[src/rtl/ddr_rw_arbiter.sv]
// Arbitrates DDR3 write bursts (drain write FIFO) against read bursts (refill read FIFO).
// Ties alternate between the two sides; each side walks its own address region.
module ddr_rw_arbiter #(
  parameter int ADDR_W        = 30,
  parameter int BURST_WORDS   = 64,
  parameter int RD_FIFO_DEPTH = 1024,
  parameter int ADDR_INC      = 128,
  parameter int WR_BASE       = 0,
  parameter int WR_END        = 2048,
  parameter int RD_BASE       = 0,
  parameter int RD_END        = 2048
) (
  input  logic              clk,
  input  logic              rst_n,
  input  logic              calib_done,
  input  logic              rd_mem_enable,
  input  logic [10:0]       wr_fifo_cnt,
  input  logic [10:0]       rd_fifo_cnt,
  output logic              wr_req,
  output logic [ADDR_W-1:0] wr_addr,
  input  logic              wr_done,
  output logic              rd_req,
  output logic [ADDR_W-1:0] rd_addr,
  input  logic              rd_done,
  output logic              busy
);

  typedef enum logic [1:0] {WAIT_CALIB, IDLE, WR, RD} state_t;

  localparam logic [11:0] WR_THRESH = 12'(BURST_WORDS);
  localparam logic [11:0] RD_LIMIT  = 12'(RD_FIFO_DEPTH - BURST_WORDS);

  state_t            state;
  logic              last_wr;
  logic              wr_elig;
  logic              rd_elig;
  logic              grant_wr;
  logic              grant_rd;
  logic [ADDR_W-1:0] wr_addr_inc;
  logic [ADDR_W-1:0] rd_addr_inc;
  logic [ADDR_W-1:0] wr_addr_next;
  logic [ADDR_W-1:0] rd_addr_next;

  assign wr_elig = {1'b0, wr_fifo_cnt} >= WR_THRESH;
  assign rd_elig = rd_mem_enable && ({1'b0, rd_fifo_cnt} <= RD_LIMIT);

  // On a tie the side that did not win last time gets the burst.
  assign grant_wr = wr_elig && (!rd_elig || !last_wr);
  assign grant_rd = rd_elig && !grant_wr;

  assign wr_addr_inc  = wr_addr + ADDR_W'(ADDR_INC);
  assign rd_addr_inc  = rd_addr + ADDR_W'(ADDR_INC);
  assign wr_addr_next = (wr_addr_inc == ADDR_W'(WR_END)) ? ADDR_W'(WR_BASE) : wr_addr_inc;
  assign rd_addr_next = (rd_addr_inc == ADDR_W'(RD_END)) ? ADDR_W'(RD_BASE) : rd_addr_inc;

  always_ff @(posedge clk or negedge rst_n) begin
    if (!rst_n) begin
      state   <= WAIT_CALIB;
      wr_req  <= 1'b0;
      rd_req  <= 1'b0;
      busy    <= 1'b0;
      wr_addr <= ADDR_W'(WR_BASE);
      rd_addr <= ADDR_W'(RD_BASE);
      last_wr <= 1'b0;
    end else begin
      case (state)
        WAIT_CALIB: begin
          if (calib_done) state <= IDLE;
        end
        IDLE: begin
          if (!rd_mem_enable) rd_addr <= ADDR_W'(RD_BASE);
          if (!calib_done) begin
            state <= WAIT_CALIB;
          end else if (grant_wr) begin
            state   <= WR;
            wr_req  <= 1'b1;
            busy    <= 1'b1;
            last_wr <= 1'b1;
          end else if (grant_rd) begin
            state   <= RD;
            rd_req  <= 1'b1;
            busy    <= 1'b1;
            last_wr <= 1'b0;
          end
        end
        WR: begin
          if (wr_done) begin
            state   <= IDLE;
            wr_req  <= 1'b0;
            busy    <= 1'b0;
            wr_addr <= wr_addr_next;
          end
        end
        RD: begin
          if (rd_done) begin
            state   <= IDLE;
            rd_req  <= 1'b0;
            busy    <= 1'b0;
            rd_addr <= rd_addr_next;
          end
        end
        default: state <= WAIT_CALIB;
      endcase
    end
  end

endmodule

[config.mk]
export PLATFORM = asap7
export DESIGN_NAME = ddr_rw_arbiter
export DESIGN_NICKNAME = d
export VERILOG_FILES = /design/src/rtl/ddr_rw_arbiter.sv
export SDC_FILE = /design/constraint.sdc
export NUM_CORES = 1
export LEC_CHECK = 0
export BUFFER_PORTS_ARGS = -buffer_cell BUFx2_ASAP7_75t_R
export CORE_UTILIZATION = 35
export CORNER = BC
export DETAILED_ROUTE_END_ITERATION = 6
export PLACE_DENSITY = 0.54
export SLEW_MARGIN = 20
export SYNTH_ARGS = -nofsm -noshare
export SYNTH_HDL_FRONTEND = slang
export SYNTH_SLANG_ARGS = --single-unit
[constraint.sdc]
# times in ps, capacitances in fF
create_clock -name clk -period 467 [get_ports clk]
set_input_delay 46.7 -clock clk [delete_from_list [all_inputs] [get_ports clk]]
set_output_delay 46.7 -clock clk [all_outputs]
set_load 3 [all_outputs]
==> results of run 1 <==
## worst paths after layout
check,startpoint,endpoint,slack [ps],depth (start not counted)
hold / removal,wr_done,state[1],18,3
hold reg to reg,state[0],state[1],44,1
min in group asynchronous,rst_n,wr_addr[15],31,1
max in group asynchronous,rst_n,rd_req,398,1
setup / recovery,rd_addr[9],rd_addr[28],194,6
setup reg to reg,rd_addr[9],rd_addr[28],194,6
## flip-flops by register name, indices dropped and copies added (netlist names)
signal and flops:
rd_addr 23, wr_addr 23, state 2, last_wr 1, rd_req 1, busy 1
wr_req 1
## routing by layer
layer	wire (um)	global-route usage [%]
M3	490	12.7
M2	391	13.6
M7	0	0
M4	67	2.37
M6	0	0
M5	38	2.34
## power by group
group | internal, mW | leakage, nW | switching [mW]
clock | 0.0643 | 0.989 | 0.0553
sequential | 0.184 | 5.78 | 0.0504
combinational | 0.126 | 22.2 | 0.145
## cell type report
cell class	instances	area [um^2]	area share (%)
Clock buffer	8	1.15	1.98
Inverter	58	2.54	4.36
Multi-Input combinational cell	223	24.2	41.6
Sequential cell	52	19.7	33.9
Tap cell	86	2.51	4.31
Tie cell	66	2.89	4.96
Timing Repair Buffer	71	5.19	8.92
## cell families after synthesis
group	after synthesis	synth area share [%]
compound gates	73	16.7
xor+xnor	24	7.90
buf+inv	90	10.3
flops	52	40.2
other cells	2	0.178
simple gates	126	24.7
## per-stage QoR
step	instance area [um^2]	instances
global placement	57.1	556
CTS	58.2	564
global route	58.2	564
floorplan	51.9	431
finish	58.2	564
detailed placement	57.1	556
## critical path, stage by stage (launching register included)
cell and delay, ps:
DFFASRHQNx1 53, OR4x1 49, OR3x1 48, OR5x1 49
OR3x2 33, AND2x2 18, AO22x2 18
## cell usage in the layout, fill, tap and decap left out, types with 2 or more instances in the layout
| cell | instances |
|---|---|
| INVx1 | 58 |
| AND5x1 | 2 |
| AOI21x1 | 6 |
| AO21x1 | 14 |
| BUFx12 | 2 |
| AO22x2 | 2 |
| OR5x1 | 8 |
| TIELOx1 | 14 |
| BUFx2 | 70 |
| OR3x2 | 3 |
| AND3x1 | 9 |
| DFFASRHQNx1 | 52 |
| NOR2x1 | 12 |
| OA211x2 | 5 |
| NOR3x1 | 3 |
| NAND2x1 | 17 |
| TIEHIx1 | 52 |
| AO22x1 | 2 |
| AND4x1 | 5 |
| XNOR2x2 | 21 |
| OAI21x1 | 19 |
| OR3x1 | 28 |
| BUFx4 | 5 |
| OR4x1 | 16 |
| OA21x2 | 18 |
| OR2x2 | 8 |
| OR2x4 | 2 |
| AND2x2 | 9 |
| OAI22x1 | 2 |
| OR3x4 | 2 |
| XNOR2x1 | 2 |
==> results.md, run 1 <==
* Synth async-reset ratio at 100%
* Worst-Skew Late Latency at 45 ps
* Grt total ovfl at 0
* Total CTS buffers at 5
* Vias post-DR at 3,558
* Core area at 137 um^2
* Share of layout cells above drive strength 1 at 32.0%
* Reg clk slew, reported paths at 22 ps
* Post-CTS Resized at 0
* Status: completed
* CP Launch Type: flip-flop
* I/O Buffers at 70
* Synth Area per Inst at 0.134 um^2
* DRT iter0 DRCs at 57
* Min-Delay Path Class: in2reg
* Final-layout fill cell count at 761
* Relative slew slack at 42.9%
* CTS tree: done
* CTS Hold Bufs at 0
* Setup ws final at 194 ps
* RSZ-0062 raised after global routing: no
* Hold_ws at 17.9 ps
* Root Driver: BUFx4
* Syn. warnings at 1
* Final worst path period need at 273 ps
* # setup viols final at 0
* Max_cap viols at 0
* Top-count cell post-synth: INVx1
* Antenna diode instance count at 0
* Post-synthesis sequential area ratio at 40.2%
* Max H-tree Level at 2
* Fin crit share at 58.5%
* Mapped Cells at 367
* CTS sink cnt at 52
* Endpoints failing hold at 0
* Largest net degree at the start of global routing at 53
* Number of nets with antenna violations after detailed routing at 0
* Die W at 13.8 um
* Clk buf depth at 2
* Largest area contributor in the netlist: DFFASRHQNx1
* Netlist cell types at 39
* Cell types with the highest counts after synthesis: INVx1 (58), DFFASRHQNx1 (52), BUFx2 (28), OR3x1 (28), XNOR2x2 (21)
* DRC at 0
* Post-synth top area share at 40.2%
* Global-route wire length before repair at 1570 um
* Yosys reg bits at 52
* Starting density of the core at 35.9%
* Arr. time, crit path at 314 ps
* Leakage at 29.0 nW
* # nets final at 505
* Vias in the first global route at 3,342
* Final Routed Wirelength at 987 um
* Num rows at 43
* Die area at 192 um^2
* Peak supply drop at 0.00276 V
* Post-Route Skew at 3.04 ps
* Setup bufs post-CTS at 0
* Routability Congestion at 0.522
* TNS Setup at 0 ps
* Type of the worst setup path: reg2reg
* Routed WL per cell at 1.75 um
* Gr usage total at 6.32%
* IO Count at 91
* Final slew viol count at 0
* DR vias/cell at 6.31
* CP required at 508 ps
* Die height at 13.8 um
* Place WS at 197 ps
* Max frequency at 3660 MHz
* Worst Setup End Kind: flip-flop
* Peak fanout along the critical path at 9
* Actual slew at the worst max-slew pin at 183 ps
* Drt pass-1 iters at 3
* Cell Area, Synth at 49.1 um^2
* Synth Flop Type: DFFASRHQNx1
* Synth area leaders: DFFASRHQNx1 (40%), XNOR2x2 (6.9%), INVx1 (5.2%)
* Final core utilization at 42.6%
* Hpwl dp at 726 um
* Pwr Density at 10,700 mW/mm^2
* P&R area growth vs syn at 18.6%
* Overall Power at 0.625 mW
Note: power is estimated with default switching activity, not from simulation.
==> inputs of run 2 (changes only) <==
- PLACE_DENSITY: 0.54 -> 0.56
- clock period: 467 -> 230 ps (I/O delays scaled with it)
==> results.md, run 2 (synthesis results as in run 1) <==
* RSZ-0062 raised after global routing: no (unchanged)
* Top flop regs: rd_addr x23, wr_addr x23, state x2 (unchanged)
* Leakage at 33.9 nW (was 29.0 nW)
* Type of the worst setup path: reg2reg (unchanged)
* Peak supply drop at 0.00510 V (was 0.00276 V)
* Vias in the first global route at 3,638 (was 3,342)
* Cells after DPL at 598 (was 556)
* Post-route cell area at 62.0 um^2 (was 58.2 um^2)
* Hold_ws at 1.99 ps (was 17.9 ps)
* Worst-Skew Late Latency at 45 ps (about the same)
* Die height at 13.8 um (unchanged)
* Number of nets with antenna violations after detailed routing at 0 (unchanged)
* Num rows at 43 (unchanged)
* CP required at 264 ps (was 508 ps)
* Core area at 137 um^2 (unchanged)
* # setup viols final at 0 (unchanged)
* DRC at 0 (unchanged)
* Die area at 192 um^2 (unchanged)
* Drt pass-1 iters at 3 (unchanged)
* Max_cap viols at 0 (unchanged)
* CTS tree: done (unchanged)
* Layout Cells excl Fill at 609 (was 564)
* Global-route wire length before repair at 1700 um (was 1570 um)
* P&R area growth vs syn at 26.3% (was 18.6%)
* Total CTS buffers at 5 (unchanged)
* TNS Setup at 0 ps (unchanged)
* Hpwl dp at 818 um (was 726 um)
* Final-layout fill cell count at 794 (was 761)
* Share of layout cells above drive strength 1 at 38.0% (was 32.0%)
* Max H-tree Level at 2 (unchanged)
* Vias post-DR at 3,707 (was 3,558)
* IO Count at 91 (unchanged)
* Setup ws final at 6.77 ps (was 194 ps)
* Post-Route Skew at 2.73 ps (was 3.04 ps)
* Routability Congestion at 0.517 (was 0.522)
* Final core utilization at 45.3% (was 42.6%)
* CP Launch Type: flip-flop (unchanged)
* Status: completed (unchanged)
* Placed standard-cell area at 60.9 um^2 (was 57.1 um^2)
* # nets final at 550 (was 505)
* Die W at 13.8 um (unchanged)
* Final slew viol count at 0 (unchanged)
* Largest net degree at the start of global routing at 33 (was 53)
* Final Routed Wirelength at 1040 um (was 987 um)
* Endpoints failing hold at 0 (unchanged)
* Min-Delay Path Class: in2reg (unchanged)
* CTS sink cnt at 52 (unchanged)
* Final worst path period need at 223 ps (was 273 ps)
* Place WS at 7.74 ps (was 197 ps)
* Worst Setup End Kind: flip-flop (unchanged)
* Peak fanout along the critical path at 5 (was 9)
* I/O Buffers at 70 (unchanged)
* Starting density of the core at 35.9% (unchanged)
* Max frequency at 4480 MHz (was 3660 MHz)
* Pwr Density at 21,100 mW/mm^2 (was 10,700 mW/mm^2)
* Actual slew at the worst max-slew pin at 108 ps (was 183 ps)
* Most frequent cells in the layout: BUFx2 (75), INVx1 (58), DFFASRHQNx1 (52), TIEHIx1 (52), BUFx3 (40) (was BUFx2 (70), INVx1 (58), DFFASRHQNx1 (52), TIEHIx1 (52), OR3x1 (28))
* Fin crit share at 97.1% (was 58.5%)
* Grt total ovfl at 0 (unchanged)
* Root Driver: BUFx4 (unchanged)
* Arr. time, crit path at 257 ps (was 314 ps)
* Relative slew slack at 66.4% (was 42.9%)
* Routed WL per cell at 1.70 um (was 1.75 um)
* Most common library cell in the layout ignoring fill and taps: BUFx2 (unchanged)
* DRT iter0 DRCs at 87 (was 57)
* Reg clk slew, reported paths at 22 ps (about the same)
* Overall Power at 1.31 mW (was 0.625 mW)
* Gr usage total at 6.80% (was 6.32%)
* DR vias/cell at 6.09 (was 6.31)
* Clk buf depth at 2 (unchanged)
* Antenna diode instance count at 0 (unchanged)
## run 2: cell types whose count changed in the layout (fill, tap and decap cells not counted)
cell	delta
OR3x2	+1
BUFx6f	+3
BUFx12	-2
BUFx2	+5
OR3x1	-1
BUFx3	+39
## run 2: per-layer routing
layer  routed length [um]  vias up  track usage [%]  share of wire [%]
M2                    400     2028             14.6                 39
M1                      -     1460                -                  -
M6                      0        0                0                  0
M7                      0        -                0                  0
M5                     27        0             1.79                2.6
M4                     87       45             2.64                8.4
M3                    521      174             14.1                 50
## run 2: worst max-delay path, stage by stage (launching register included)
cell and delay (ps):
DFFASRHQNx1 46, OR5x1 38, OR3x1 31, OR5x1 38, BUFx3 18, OAI21x1 8, AND2x2 16, AO22x2 15
## run 2: final cells by class
cell class                      instances  area (um^2)  area share [%]
Tap cell                               86         2.51            4.05
Tie cell                               66         2.89            4.66
Timing Repair Buffer                  116         9.26            14.9
Clock buffer                            8        0.831            1.34
Multi-Input combinational cell        223         24.2            39.1
Inverter                               58         2.54            4.09
Sequential cell                        52         19.7            31.8
## run 2: what timing repair did
item / 4_1_cts / 5_1_grt
gates resized for setup: 0 / 1
setup buffers: 0 / 0
setup endpoints to repair: 0 / 1
hold endpoints to repair: 32 / 0
hold buffers: 3 / 0
## run 2: worst paths after layout
kind                        startpoint  slack (ps)     endpoint  depth (start not counted)
setup / recovery           rd_addr[18]           7  rd_addr[28]                          7
min in group asynchronous        rst_n           7  wr_addr[14]                          2
hold / removal              calib_done           2     state[0]                          2
setup reg to reg           rd_addr[18]           7  rd_addr[28]                          7
max in group asynchronous        rst_n         161  rd_addr[17]                          3
hold reg to reg            rd_addr[26]          46  rd_addr[26]                          1
## run 2: power breakdown
part	switching [mW]	total [mW]	internal [mW]	leakage (nW)
clock	0.109	0.192	0.0831	0.620
combinational	0.369	0.697	0.328	27.5
sequential	0.0470	0.419	0.372	5.78
==> inputs of run 3 (changes only) <==
- CTS_BUF_LIST: unset -> BUFx8_ASAP7_75t_R
==> results.md, run 3 (synthesis results as in run 1) <==
* Setup bufs post-CTS at 0 (unchanged)
* Antenna diode instance count at 0 (unchanged)
* Overall Power at 1.35 mW (was 1.31 mW)
* Worst-Skew Late Latency at 39 ps (was 45 ps)
* Arr. time, crit path at 249 ps (was 257 ps)
* Hold_ws at 2.74 ps (was 1.99 ps)
* Total CTS buffers at 5 (unchanged)
* Max H-tree Level at 2 (unchanged)
* WL M3 at 520 um (was 521 um)
* CTS tree: done (unchanged)
* Routed WL per cell at 1.71 um (was 1.70 um)
* Vias in the first global route at 3,596 (was 3,638)
* Sw frac at 39.2% (was 40.1%)
* Relative slew slack at 67.0% (was 66.4%)
* Type of the worst setup path: reg2reg (unchanged)
* Grt total ovfl at 0 (unchanged)
* IO Count at 91 (unchanged)
* Actual slew at the worst max-slew pin at 106 ps (was 108 ps)
* Die height at 13.8 um (unchanged)
* DRT iter0 DRCs at 80 (was 87)
* Most common library cell in the layout ignoring fill and taps: BUFx2 (unchanged)
* Number of nets with antenna violations after detailed routing at 0 (unchanged)
* Layout Cells excl Fill at 606 (was 609)
* Pwr Density at 21,700 mW/mm^2 (was 21,100 mW/mm^2)
* Endpoints failing hold at 0 (unchanged)
* Worst Setup End Kind: flip-flop (unchanged)
* Peak fanout along the critical path at 5 (unchanged)
* Core area at 137 um^2 (unchanged)
* Clk buf depth at 2 (unchanged)
* CP most frequent cell: OR5x1 (unchanged)
* RSZ-0062 raised after global routing: no (unchanged)
* Cells after DPL at 598 (unchanged)
* Reg power frac at 31.2% (was 32.1%)
* Share of layout cells above drive strength 1 at 37.3% (was 38.0%)
* Starting density of the core at 35.9% (unchanged)
* Max frequency at 4450 MHz (was 4480 MHz)
* Largest stage delay, worst path at 44 ps (was 46 ps)
* Hpwl dp at 818 um (unchanged)
* CTS sink cnt at 52 (unchanged)
* # setup viols final at 0 (unchanged)
* M2 WL at 402 um (was 400 um)
* Gr usage total at 6.81% (was 6.80%)
* Reg-to-reg setup timing slack at 5 ps (was 7 ps)
* DRC at 0 (unchanged)
* Most frequent cells in the layout: BUFx2 (70), INVx1 (60), DFFASRHQNx1 (52), TIEHIx1 (52), BUFx3 (40) (was BUFx2 (75), INVx1 (58), DFFASRHQNx1 (52), TIEHIx1 (52), BUFx3 (40))
* Drt pass-1 iters at 3 (unchanged)
* Internal power at 0.820 mW (was 0.784 mW)
* Worst R2R Path Depth at 7 (unchanged)
* Routability Congestion at 0.517 (unchanged)
* Post-Route Skew at 2.84 ps (was 2.73 ps)
* CP required at 255 ps (was 264 ps)
* Combinational share of power at 51.4% (was 53.3%)
* Crit-path cells: OR5x1, OR3x1, OR5x1, BUFx3, OAI21x1, AND2x2, AO22x2 (unchanged)
* P&R area growth vs syn at 26.5% (was 26.3%)
* Die W at 13.8 um (unchanged)
* Final slew viol count at 0 (unchanged)
* Status: completed (unchanged)
* Die area at 192 um^2 (unchanged)
* Top flop regs: rd_addr x23, wr_addr x23, state x2 (unchanged)
* DR vias/cell at 6.05 (was 6.09)
* Min-Delay Path Class: in2async (was in2reg)
* CP max stage cell: DFFASRHQNx1 (unchanged)
* I/O Buffers at 70 (unchanged)
* Leakage at 34.1 nW (was 33.9 nW)
* Worst path top cell family by delay: simple AND/OR/NAND/NOR gates (unchanged)
* # nets final at 547 (was 550)
* Final Routed Wirelength at 1040 um (unchanged)
* Root Driver: BUFx8 (was BUFx4)
* Global-route wire length before repair at 1690 um (was 1700 um)
* Num rows at 43 (unchanged)
* Final worst path period need at 225 ps (was 223 ps)
* WP buf/inv at 1 (unchanged)
* Highest routed layer: M5 (unchanged)
* Max_cap viols at 0 (unchanged)
* Largest net degree at the start of global routing at 33 (unchanged)
* Peak supply drop at 0.00677 V (was 0.00510 V)
* Vias post-DR at 3,666 (was 3,707)
* CP Launch Type: flip-flop (unchanged)
* Clock power share at 17.4% (was 14.7%)
* Fin crit share at 97.6% (was 97.1%)
* M4 WL at 83 um (was 87 um)
* Worst r2r dst: rd_addr[28] (unchanged)
* Reg clk slew, reported paths at 16 ps (was 22 ps)
* Switch Pwr at 0.528 mW (was 0.524 mW)
* Reg-to-Reg Start: rd_addr[17] (was rd_addr[18])
==> run 3: power by group through the flow <==
stage	registers [mW]	clock network (mW)	logic (mW)
after floorplan	0.453	0	0.472
after global placement	0.428	0	0.694
after CTS	0.423	0.239	0.700
after detailed placement	0.429	0	0.698
final	0.421	0.234	0.693
after global routing	0.426	0.249	0.730
==> run 3: worst max path at each step <==
stage                           start           to  slack, ps  cells after the start
final                     rd_addr[17]  rd_addr[28]          5                      7
after global routing      rd_addr[17]  rd_addr[28]        0.3                      7
after CTS                  wr_addr[9]  wr_addr[11]          6                      7
after detailed placement   wr_addr[9]  wr_addr[11]          8                      7
after global placement     wr_addr[9]  wr_addr[11]         10                      7
after floorplan            rd_addr[9]  rd_addr[29]        -14                      8
==> run 3: layer usage <==
layer	up-vias	global-route usage (%)
M7	-	0
M2	1993	14.8
M5	0	1.98
M6	0	0
M1	1454	-
M3	173	13.9
M4	46	2.49
==> run 3: layout make-up <==
cell class	instances	area, um^2
multi-input cells	223	24.2
inverters	58	2.54
fillers	790	74.6
tie cells	66	2.89
clock buffers	6	1.05
clock inverters	2	0.0875
flip-flops and latches	52	19.7
well taps	86	2.51
repair buffers	113	9.04
==> run 3: repair_timing <==
item,CTS,global route
endpoints found under the setup margin,0,1
hold buffers,0,0
gates resized for setup,0,1
==> run 3: per-stage QoR <==
stage | setup TNS [ps] | instance area (um^2) | util [%] | setup slack, ps
after global routing | 0 | 62.1 | 45.4 | 0.304
after global placement | 0 | 60.9 | 44.6 | 10.4
after detailed placement | 0 | 60.9 | 44.6 | 7.74
after floorplan | -44.0 | 51.9 | - | -13.9
after CTS | 0 | 62.0 | 45.4 | 5.51
final | 0 | 62.1 | 45.4 | 5.45
